### src/rtl/parity_frame_codec.sv
// Parity framer (TX) and checker/stripper (RX) with registered valid/ready stages
// and a saturating parity-error counter. Optional macro: PARITY_DROP_ERR_EN.
module parity_frame_codec #(
  parameter int unsigned DATA_W    = 8,
  parameter int unsigned ODD       = 0,
  parameter int unsigned ERR_CNT_W = 8
) (
  input  logic                 clk,
  input  logic                 rst_n,
  input  logic                 enc_in_valid,
  output logic                 enc_in_ready,
  input  logic [DATA_W-1:0]    enc_in_data,
  output logic                 enc_out_valid,
  input  logic                 enc_out_ready,
  output logic [DATA_W:0]      enc_out_data,
  input  logic                 dec_in_valid,
  output logic                 dec_in_ready,
  input  logic [DATA_W:0]      dec_in_data,
  output logic                 dec_out_valid,
  input  logic                 dec_out_ready,
  output logic [DATA_W-1:0]    dec_out_data,
  output logic                 dec_out_err,
  input  logic                 err_clr,
  output logic [ERR_CNT_W-1:0] err_count
);

  localparam logic SENSE = (ODD != 0);

  logic enc_p;
  logic enc_accept;
  logic dec_e;
  logic dec_accept;

  assign enc_p        = (^enc_in_data) ^ SENSE;
  assign enc_in_ready = !enc_out_valid || enc_out_ready;
  assign enc_accept   = enc_in_valid && enc_in_ready;

  assign dec_e        = (^dec_in_data) ^ SENSE;
  assign dec_in_ready = !dec_out_valid || dec_out_ready;
  assign dec_accept   = dec_in_valid && dec_in_ready;

  always_ff @(posedge clk or negedge rst_n) begin
    if (!rst_n) begin
      enc_out_valid <= 1'b0;
      enc_out_data  <= '0;
    end else if (enc_accept) begin
      enc_out_valid <= 1'b1;
      enc_out_data  <= {enc_p, enc_in_data};
    end else if (enc_out_ready) begin
      enc_out_valid <= 1'b0;
    end
  end

`ifdef PARITY_DROP_ERR_EN
  // Bad frames complete the input handshake but never reach the output register.
  always_ff @(posedge clk or negedge rst_n) begin
    if (!rst_n) begin
      dec_out_valid <= 1'b0;
      dec_out_data  <= '0;
    end else if (dec_accept) begin
      dec_out_valid <= !dec_e;
      if (!dec_e) begin
        dec_out_data <= dec_in_data[DATA_W-1:0];
      end
    end else if (dec_out_ready) begin
      dec_out_valid <= 1'b0;
    end
  end

  assign dec_out_err = 1'b0;
`else
  always_ff @(posedge clk or negedge rst_n) begin
    if (!rst_n) begin
      dec_out_valid <= 1'b0;
      dec_out_data  <= '0;
      dec_out_err   <= 1'b0;
    end else if (dec_accept) begin
      dec_out_valid <= 1'b1;
      dec_out_data  <= dec_in_data[DATA_W-1:0];
      dec_out_err   <= dec_e;
    end else if (dec_out_ready) begin
      dec_out_valid <= 1'b0;
    end
  end
`endif

  // Clear wins over the old value but still counts a bad frame accepted on the same edge.
  always_ff @(posedge clk or negedge rst_n) begin
    if (!rst_n) begin
      err_count <= '0;
    end else if (err_clr) begin
      err_count <= ERR_CNT_W'(dec_accept && dec_e);
    end else if (dec_accept && dec_e && (err_count != '1)) begin
      err_count <= err_count + ERR_CNT_W'(1);
    end
  end

endmodule

### config.mk
export PLATFORM = ihp-sg13g2
export DESIGN_NAME = parity_frame_codec
export DESIGN_NICKNAME = d
export VERILOG_FILES = /design/src/rtl/parity_frame_codec.sv
export SDC_FILE = /design/constraint.sdc
export NUM_CORES = 1
export LEC_CHECK = 0
export ABC_AREA = 1
export BUFFER_PORTS_ARGS = -buffer_cell sg13g2_buf_2
export CELL_PAD_IN_SITES_DETAIL_PLACEMENT = 1
export CELL_PAD_IN_SITES_GLOBAL_PLACEMENT = 1
export CORE_MARGIN = 25
export CORE_UTILIZATION = 36
export DETAILED_ROUTE_END_ITERATION = 8
export PLACE_DENSITY = 0.75
export SETUP_SLACK_MARGIN = 0.5
export SLEW_MARGIN = 30
export SYNTH_ARGS = -nofsm -noshare
export SYNTH_HDL_FRONTEND = slang
export SYNTH_SLANG_ARGS = --single-unit
export TNS_END_PERCENT = 30
### constraint.sdc
create_clock -name clk -period 1 [get_ports clk]
set_input_delay 0 -clock clk [delete_from_list [all_inputs] [get_ports clk]]
set_output_delay 0 -clock clk [all_outputs]
set_load 0.02 [all_outputs]
# Word-level counts from Yosys, hierarchy flattened
# Index checks and enable logic that the tools add are counted.
totals:
  inputBits: 24
  output_inout_bits: 30
  elab_cells: 27
  regBits: 28
classes:
  n_eq_ne: 1
  n_addsub: 1
  reduce_logical: 13
  mux: 6
ops:
  columns: ["cell", "n"]
  rows:
  - ["$mux W8", 2]
  - ["$reduce_xor A9 Y1", 1]
  - ["$add A8 B1 Y8 const B", 1]
  - ["$ne A8 B8 Y1 const B", 1]
  - ["$reduce_xor A8 Y1", 1]
  - ["$reduce_bool A2 Y1", 3]
  - ["$logic_and A1 B1 Y1", 4]
  - ["$mux W1", 4]
  - ["$logic_not A1 Y1", 2]
  - ["$logic_or A1 B1 Y1", 2]

# Depth between registers and ports, before layout
# Gate-level depths: netlist of run 1.
depth:
  depth_word: 7
  depth_mapped: 14
  depth_no_buf: 13

# Worst setup path after synthesis of run 1
# Ideal clock, no wire load.
synth_path:
  path_type: "flip-flop to flip-flop"
  from: "register err_count[1]"
  to: "register err_count[1]"
  path_stages_with_launch: 13
  synth_period_minus_slack_ns: 1.133
  setup_time_ns: 0.119
  path_buffers: 1
  t_arrival_ns: 1.014
  path_slack_ns: -0.133
  path_cell_list: "dfrbpq_1 nand2_2 nor2b_2 nand2_2 nor2b_2 nand2_2 nor2b_2 nand2_2 nand3_1 buf_4 nand2_2 nand2_1 nand2_1"
synth_between:
  elab_chain_cells: 3
  word_cells_on_any_way: 6
  cone_classes: "add/sub: 1; eq/ne: 1; mux: 2; reduce/logical: 2"
synth_rtl:
  columns: ["element", "line_no", "rtl"]
  rows:
  - ["start: declaration", "24", "output logic [ERR_CNT_W-1:0] err_count"]
  - ["start signal: assignment", "92", "err_count <= ERR_CNT_W'(dec_accept && dec_e);"]
  - ["start signal: assignment", "94", "err_count <= err_count + ERR_CNT_W'(1);"]
  - ["$add A8 B1 Y8 or $ne A8 B8 Y1 (tied branches)", "94, 93", null]
  - ["$mux W8 or $logic_and A1 B1 Y1 (tied branches)", "93", "end else if (dec_accept && dec_e && (err_count != '1)) begin"]
  - ["$mux W8 or $reduce_bool A2 Y1 (tied branches)", null, null]
# Parallel ways exist; a longest one is shown, timed or not. The select of a mux whose other input is x is not followed.
# A chain may end at the register's enable or synchronous reset.

# Final worst setup path of run 1
layout_path:
  from: "register err_count[2]"
  to: "register err_count[3]"
# Same word-level chain as after synthesis.

==> results.cfg, run 1 <==
[drt]
drcViolationCount = 0
initialDrtViolationCount = 32
first_pass_iters = 4
wl_metal3_um = 2950
routed_via_density = 5.45
wire_per_inst_um = 29.5
detail-route-antenna-nets = 0
routed-via-count = 1373
drt-total-wl_um = 7430
dr_wl_metal4_um = 163
wl_metal2_um = 4320

[pwr]
p_sw_w = 0.000702
seqPwrFrac = 0.563
internal-power_w = 0.00253
sw_frac_of_total = 0.217
p_comb_frac = 0.294
leakage_nw = 165
p_per_area_nw_per_um2 = 758
clock_power_share = 0.144
ir_drop_mv = 7.89

[sta]
drv_slew = 0
final-setup-viol-count = 8
period_share = 1.15
whs_ps = 7.14
timing.setup.tns_ps = -975
drv_fanout = 0
clock-skew-final_ps = 4.30
layout_setup_ws_ps = -154
max_freq_mhz = 867
relSlewSlack = 0.899
worst_slew_pin_slew_ps = 252
fin_crit_ps = 1150
hold_viol = 0
grt_setup_unrepaired = yes

[grt]
grt_pass1_wl_um = 11000
grt_use_metal2 = 0.147
grt-busiest-layer = Metal2
grtUsagemetal4 = 0.00466
grt_max_degree = 9
use_metal3 = 0.0861
grt_pass1_vias = 1491
antenna_found_initial = 0
track_usage = 0.0575
overflow = 0

[min_path]
hp-class = in -> reg

[layout]
area_growth_pct = 68.2
drive_above_1_share = 0.496
final_nets = 275
diodes = 0
fin_util = 0.647
postLayoutCellArea_um2 = 4260

[die]
placementRows = 21
start_util = 0.385
chipHeight_um = 134
die_area_um2 = 17900
coreArea_um2 = 6590
tapCellCount = 0
pin_count = 54
die_w_um = 134

[setup_path]
crit_fanout = 5
path_class = reg -> reg
worstSetupEndpointType = register
start_kind = register
critPathRequiredTime_ps = 1080
arrival_ps = 1240

[synthesis]
synthDistinctLibCells = 18
synthFlopType = dfrbpq_1
avgSynthCellArea_um2 = 18.1
post-synth-top-count-cell = nand2_1
netlist_instances = 140
yosysSeqAreaShare = 0.541
synth.largest_area_cell = dfrbpq_1
synth_top_area_frac = 0.541
synth-seq-cells = 28
yosysWarnings = 1
syn_nets = 164
synthTopCellsByArea = dfrbpq_1 54%, mux2_1 11%, nand2_1 8.3%
netlist_top_cells_count = 29 x nand2_1, 28 x dfrbpq_1, 15 x mux2_1
synth_area_um2 = 2530

[job]
cap_violations = 0

[clock_tree]
cts_root_buffer = buf_4
cts_buffers = 5
clk_pin_slew_ps = 50
cts_sinks = 28
htreeDepth = 2
cts_tree = built
insertion_delay_ps = 200
cts.path.max_buffers = 2

[place]
dp_hpwl_um = 4710
port_buffers = 53
dpl_cell_area_um2 = 3140
pre_cts_slack_ps = -46.8
place_congestion = 0.560

[run_status]
status = complete, but fails checks
violations = setup timing
-- placed cells by master (no fill, tap or decap) --
cell type	count
nand2_1	19
nor2b_2	3
dfrbpq_2	27
inv_1	9
buf_2	32
nand3_1	13
nor3_2	2
o21ai_1	3
nor3_1	4
dlygate4sd3_1	6
dfrbpq_1	1
mux2_1	15
a21oi_1	1
buf_16	4
buf_8	33
nor2_1	6
buf_4	5
nand2b_1	3
nand2_2	17
xnor2_1	11
buf_1	36
inv_2	1
inv_8	1
-- cells by family (layout without fill, tap and decap cells) --
| group | Yosys count | in the layout | share of synthesized area |
|---|---|---|---|
| XOR/XNOR | 11 | 11 | 0.0630 |
| buffers and inverters | 15 | 127 | 0.0501 |
| flip-flops | 28 | 28 | 0.541 |
| AO/OA/AOI/OAI | 4 | 4 | 0.0143 |
| multiplexers | 15 | 15 | 0.107 |
| AND/OR/NAND/NOR | 67 | 67 | 0.224 |
-- metal layers --
layer | vias up | share of wire
Metal3 | 20 | 0.40
Metal5 | - | 0
Metal1 | 701 | -
Metal4 | 0 | 0.022
Metal2 | 652 | 0.58
-- per-stage QoR --
stage               power, W  cells
floorplan            0.00208    140
global placement     0.00232    210
detailed placement   0.00234    210
CTS                  0.00315    244
global route         0.00335    252
finish               0.00323    252
-- state kept, by name, summed over array words and instances (netlist names) --
register and flops:
enc_out_valid 1, dec_out_err 1, dec_out_data 8, dec_out_valid 1, enc_out_data 9, err_count 8
-- final timing paths --
path	end	cells past startpoint	slack [ps]	from
worst max-delay path	err_count[3]	10	-150	err_count[2]
min in group asynchronous	err_count[0]	1	40	rst_n
worst min register to register	dec_out_data[1]	2	310	dec_out_data[1]
worst min-delay path	enc_out_data[0]	2	7	enc_in_data[0]
max in group asynchronous	err_count[7]	2	640	rst_n
worst max register to register	err_count[3]	10	-150	err_count[2]
-- worst max-delay path, cell delays in order, from the launching register on --
cell	delay (ps)
dfrbpq_2	210
nor2b_2	120
nand2_2	70
nor2b_2	70
nand2_2	60
nor2b_2	70
nand2_2	60
nand3_1	80
buf_2	130
nand3_1	100
nand2_1	60
-- power by group through the flow --
stage	clock network (W)	logic (W)	registers [W]
finish	0.000465	0.000949	0.00182
CTS	0.000470	0.000871	0.00181
global placement	0	0.000555	0.00177
detailed placement	0	0.000567	0.00177
floorplan	0	0.000227	0.00186
global route	0.000515	0.00101	0.00183
-- area by class of cell --
| class | count | area [um^2] |
|---|---|---|
| clock buffers | 8 | 94.3 |
| fillers | 409 | 2330 |
| inverters | 11 | 74.4 |
| multi-input cells | 97 | 1090 |
| flip-flops and latches | 28 | 1420 |
| repair buffers | 108 | 1590 |
-- timing repair --
action | CTS | global route
pin swaps | 11 | 7
endpoints found under the setup margin | 57 | 58
endpoints found under the hold margin | 5 | 1
hold buffers | 5 | 1
setup buffers | 21 | 7
resized for setup | 69 | 20
gates cloned | 0 | 0
Note: power is estimated with default switching activity, not from simulation.
==> inputs of run 2 (changes only) <==
- CORE_UTILIZATION: 36 -> 39
- PLACE_DENSITY: 0.75 -> 0.77
- clock period: 1 -> 1.2 ns (I/O delays scaled with it)
==> run 2 against run 1 <==
  * The flow now finishes without violations
  * Worst setup slack improved by 230 ps
  * Routed wire length shrank 10%
  * Clock skew rose by 1.5 ps
  * Critical path type unchanged
  * Critical endpoint is now err_count[2]
==> results.cfg, run 2 (synthesized netlist as in run 1, its figures left out) <==
[run_status]
status = complete, no violations

[die]
start_util = 0.418
die_w_um = 131
coreArea_um2 = 6060
tapCellCount = 0
chipHeight_um = 131
die_area_um2 = 17100
pin_count = 54
placementRows = 20

[pwr]
seqPwrFrac = 0.621
ir_drop_mv = 5.74
sw_frac_of_total = 0.219
p_sw_w = 0.000514
p_per_area_nw_per_um2 = 662
power.total_w = 0.00235
clock_power_share = 0.163
internal-power_w = 0.00183
p_comb_frac = 0.216
leakage_nw = 154

[sta]
relSlewSlack = 0.907
max_freq_mhz = 893
hold_viol = 0
period_share = 0.933
drv_fanout = 0
fin_crit_ps = 1120
drv_slew = 0
grt_setup_unrepaired = yes
worst_slew_pin_slew_ps = 233
clock-skew-final_ps = 5.78
final-setup-viol-count = 0

[clock_tree]
cts.path.max_buffers = 2
cts_tree = built
cts_sinks = 28
insertion_delay_ps = 200
htreeDepth = 2
clk_pin_slew_ps = 50
cts_root_buffer = buf_4
cts_buffers = 5

[layout]
fill_cells = 428
regMostFlops = enc_out_data
drive_above_1_share = 0.353
final_common_cell = buf_2
diodes = 0
fin_util = 0.585
layout_common_cells = 55 x buf_2, 32 x buf_1, 24 x dfrbpq_1, 22 x nand2_1, 15 x mux2_1
top_regs = enc_out_data (9), dec_out_data (8), err_count (8)
final_nets = 264
area_growth_pct = 39.9
postLayoutCellArea_um2 = 3550
largest_register_ffs = 9

[drt]
dr_wl_metal4_um = 115
first_pass_iters = 4
wl_metal2_um = 3940
detail-route-antenna-nets = 0
wl_metal3_um = 2610
wire_per_inst_um = 27.7
routed_via_density = 5.32
drcViolationCount = 0
initialDrtViolationCount = 42
drt-total-wl_um = 6670
routed-via-count = 1282

[grt]
grt_max_degree = 9
track_usage = 0.0536
overflow = 0
antenna_found_initial = 0
grt_pass1_vias = 1377
grt_pass1_wl_um = 10100

[setup_path]
crit_fanout = 4
worstSetupEndpointType = register
arrival_ps = 1200
path_delay_family = simple AND/OR/NAND/NOR gates
critPathRequiredTime_ps = 1280
cp_cell_sequence = nand2_2 > nor2b_2 > nand2_2 > nor2b_2 > nand2_2 > nor2b_2 > nand2_2 > nand3_1 > buf_2 > nand3_1 > nand2_2
path_class = reg -> reg
crit_slowest_cell = dfrbpq_2
max_stage_delay_ps = 200
worst-path-buf-inv = 1
start_kind = register
crit_path_frequent_cell = nand2_2

[place]
port_buffers = 53
dpl_cell_area_um2 = 3060
dp_hpwl_um = 4780
place_congestion = 0.534

[min_path]
hp-class = in -> reg

[job]
cap_violations = 0
run 2: cell count changes in the layout (fill, tap and decap cells not counted), moves of 7 or more:
cell           change
buf_2             +23
buf_8             -33
dfrbpq_2          -23
dfrbpq_1          +23
dlygate4sd3_1      +7
run 2: power by group through the flow:
stage	Combinational, W	Clock [W]	Sequential, W
2_1_floorplan	0.000189	0	0.00155
3_3_place_gp	0.000444	0	0.00147
3_5_place_dp	0.000458	0	0.00148
4_1_cts	0.000499	0.000400	0.00146
5_1_grt	0.000554	0.000433	0.00147
6_report	0.000508	0.000382	0.00146
run 2: per-stage QoR:
step / hold slack (ps) / worst slack (ps) / cells / setup TNS (ps)
2_1_floorplan: 97.0 / 115 / 140 / 0
3_3_place_gp: 197 / 89.9 / 200 / 0
3_5_place_dp: 208 / 31.8 / 200 / 0
4_1_cts: 4.15 / 147 / 240 / 0
5_1_grt: 0.366 / -16.0 / 241 / -16.0
6_report: 8.57 / 80.3 / 241 / 0
run 2: per-layer routing:
metal	GRT usage	vias up	part of all wire
Metal2	0.142	589	0.59
Metal3	0.0794	18	0.39
Metal5	0	-	0
Metal4	0	0	0.017
Metal1	-	675	-
run 2: cell type report:
cell class | count | area, um^2 | share of cell area
Multi-Input combinational cell | 97 | 1080 | 0.303
Clock buffer | 8 | 94.3 | 0.0266
Timing Repair Buffer | 97 | 922 | 0.260
Sequential cell | 28 | 1380 | 0.389
Inverter | 11 | 74.4 | 0.0210
run 2: timing repair:
action / 4_1_cts / 5_1_grt
gates resized for setup: 3 / 6
pin swaps: 3 / 1
hold endpoints to repair: 13 / 0
hold buffers: 13 / 0
setup buffers: 19 / 1
endpoints found under the setup margin: 25 / 26
run 2: final timing paths:
kind                       slack (ps)  cells past startpoint             from         endpoint
hold / removal                      9                      2   enc_in_data[3]  enc_out_data[3]
min in group asynchronous          40                      1            rst_n     err_count[4]
hold reg to reg                   290                      2  dec_out_data[4]  dec_out_data[4]
setup / recovery                   80                     11     err_count[0]     err_count[2]
setup reg to reg                   80                     11     err_count[0]     err_count[2]
max in group asynchronous         850                      2            rst_n  enc_out_data[3]
==> inputs of run 3 (changes only) <==
- CORE_UTILIZATION: 39 -> 40
- CTS_BUF_LIST: default -> sg13g2_buf_4
- PLACE_DENSITY: 0.77 -> 0.79
==> run 3 against run 2 <==
  * Count of clock-buffer cells in the layout fell by 3
  * Power fell by 0.53%
  * Worst hold slack got worse by 1.6 ps
  * Highest routed layer unchanged
  * Via count fell by 3.7%
  * Critical path type unchanged
==> results.cfg, run 3 (synthesized netlist as in run 1, its figures left out) <==
[run_status]
status = complete, no violations

[grt]
grt_pass1_vias = 1337
track_usage = 0.0498
grt_pass1_wl_um = 9270
grt_max_degree = 9
antenna_found_initial = 0
overflow = 0

[setup_path]
start_kind = register
crit_fanout = 4
max_stage_delay_ps = 200
crit_path_frequent_cell = nand2_2
timing.reg2reg.setup_slack_ps = 30
crit_slowest_cell = dfrbpq_2
cp_cell_sequence = nand2_2 > nor2b_2 > nand2_2 > nor2b_2 > nand2_2 > nor2b_2 > nand2_2 > nand3_1 > nand2_2 > buf_4 > nand2_2 > nand2_2
path_class = reg -> reg
worstSetupEndpointType = register
arrival_ps = 1260
critPathRequiredTime_ps = 1290

[place]
port_buffers = 53
dp_cells = 198
pre_cts_slack_ps = 15.6
dpl_cell_area_um2 = 3040
place_congestion = 0.510
dp_hpwl_um = 4810

[die]
pin_count = 54
chipHeight_um = 130
placementRows = 20
coreArea_um2 = 5950
die_w_um = 130
tapCellCount = 0
die_area_um2 = 16800
start_util = 0.426

[drt]
wl_metal2_um = 3750
drcViolationCount = 0
wl_metal3_um = 2480
routed_via_density = 5.23
drt-total-wl_um = 6350
dr_wl_metal4_um = 121
wire_per_inst_um = 26.9
initialDrtViolationCount = 39
first_pass_iters = 4
detail-route-antenna-nets = 0
routed-via-count = 1234

[layout]
final_cells = 236
regMostFlops = enc_out_data
largest_register_ffs = 9
area_growth_pct = 39.0
postLayoutCellArea_um2 = 3520
seq_area_um2 = 1380
diodes = 0
top_regs = enc_out_data (9), dec_out_data (8), err_count (8)
layout_common_cells = 56 x buf_2, 24 x dfrbpq_1, 20 x nand2_1, 20 x buf_1, 16 x nand2_2
final_common_cell = buf_2
fill_cells = 421
final_nets = 259
drive_above_1_share = 0.369
multi_input_area_um2 = 1070

[sta]
drv_slew = 0
worst_slew_pin_slew_ps = 244
hold_viol = 0
layout_setup_ws_ps = 30.2
timing.setup.tns_ps = 0
max_freq_mhz = 855
final-setup-viol-count = 0
period_share = 0.975
grt_setup_unrepaired = yes
drv_fanout = 0
relSlewSlack = 0.903
clock-skew-final_ps = 7.03
fin_crit_ps = 1170

[clock_tree]
cts.path.max_buffers = 2
clk_pin_slew_ps = 50
htreeDepth = 2
insertion_delay_ps = 210
cts_tree = built
cts_sinks = 28
cts_buffers = 5
cts_root_buffer = buf_4

[min_path]
hp-class = in -> reg

[pwr]
p_per_area_nw_per_um2 = 662
ir_drop_mv = 6.18
leakage_nw = 147

[job]
cap_violations = 0
## run 3: cell count changes in the layout (fill, tap and decap cells not counted)
| cell | change |
|---|---|
| buf_1 | -12 |
| inv_1 | +3 |
| dlygate4sd3_1 | +2 |
| nand2_1 | -2 |
| nand2_2 | +2 |
| nor3_1 | +2 |
| nor3_2 | -2 |
| buf_2 | +1 |
| buf_4 | +1 |
## run 3: per-layer routing
metal,track usage,part of all wire
Metal5,0,0
Metal4,0,0.019
Metal3,0.0738,0.39
Metal2,0.132,0.59
## run 3: critical path: cells and delay by family, from the launching register on
family / cells / cell delay [ps]
buffers and inverters: 1 / 100
flip-flops: 1 / 200
AND/OR/NAND/NOR: 11 / 760
## run 3: path summary, 6_finish.rpt
path / to / start / cells after the start
setup reg to reg: err_count[2] / err_count[1] / 12
hold reg to reg: dec_out_data[4] / dec_out_data[4] / 2
min in group asynchronous: err_count[0] / rst_n / 1
setup / recovery: err_count[2] / err_count[1] / 12
hold / removal: enc_out_data[1] / enc_in_data[1] / 2
max in group asynchronous: dec_out_data[6] / rst_n / 2
## run 3: power by group
group | total [W] | switching (W) | internal [W]
combinational | 0.000507 | 0.000266 | 0.000241
sequential | 0.00146 | 0.0000477 | 0.00141
clock | 0.000367 | 0.000205 | 0.000162
## run 3: final cells by class
class / count / area share
inverters: 11 / 0.0211
clock inverters: 3 / 0.00463
clock buffers: 5 / 0.0206
flip-flops and latches: 28 / 0.391
repair buffers: 92 / 0.259
multi-input cells: 97 / 0.303
## run 3: repair_timing
action                                  in CTS  in global routing
hold buffers                                11                  4
endpoints found under the hold margin       12                  5
gates resized for setup                      0                 10
endpoints found under the setup margin      25                 26
setup buffers                               11                  4
pin swaps                                    1                  1
## run 3: per-stage QoR
| step | util | hold WS, ps | power [W] |
|---|---|---|---|
| global placement | 0.511 | 197 | 0.00191 |
| detailed placement | 0.511 | 202 | 0.00193 |
| finish | 0.592 | 6.95 | 0.00233 |
| CTS | 0.570 | -1.23 | 0.00233 |
| floorplan | - | 97.0 | 0.00174 |
| global route | 0.592 | -6.98 | 0.00244 |
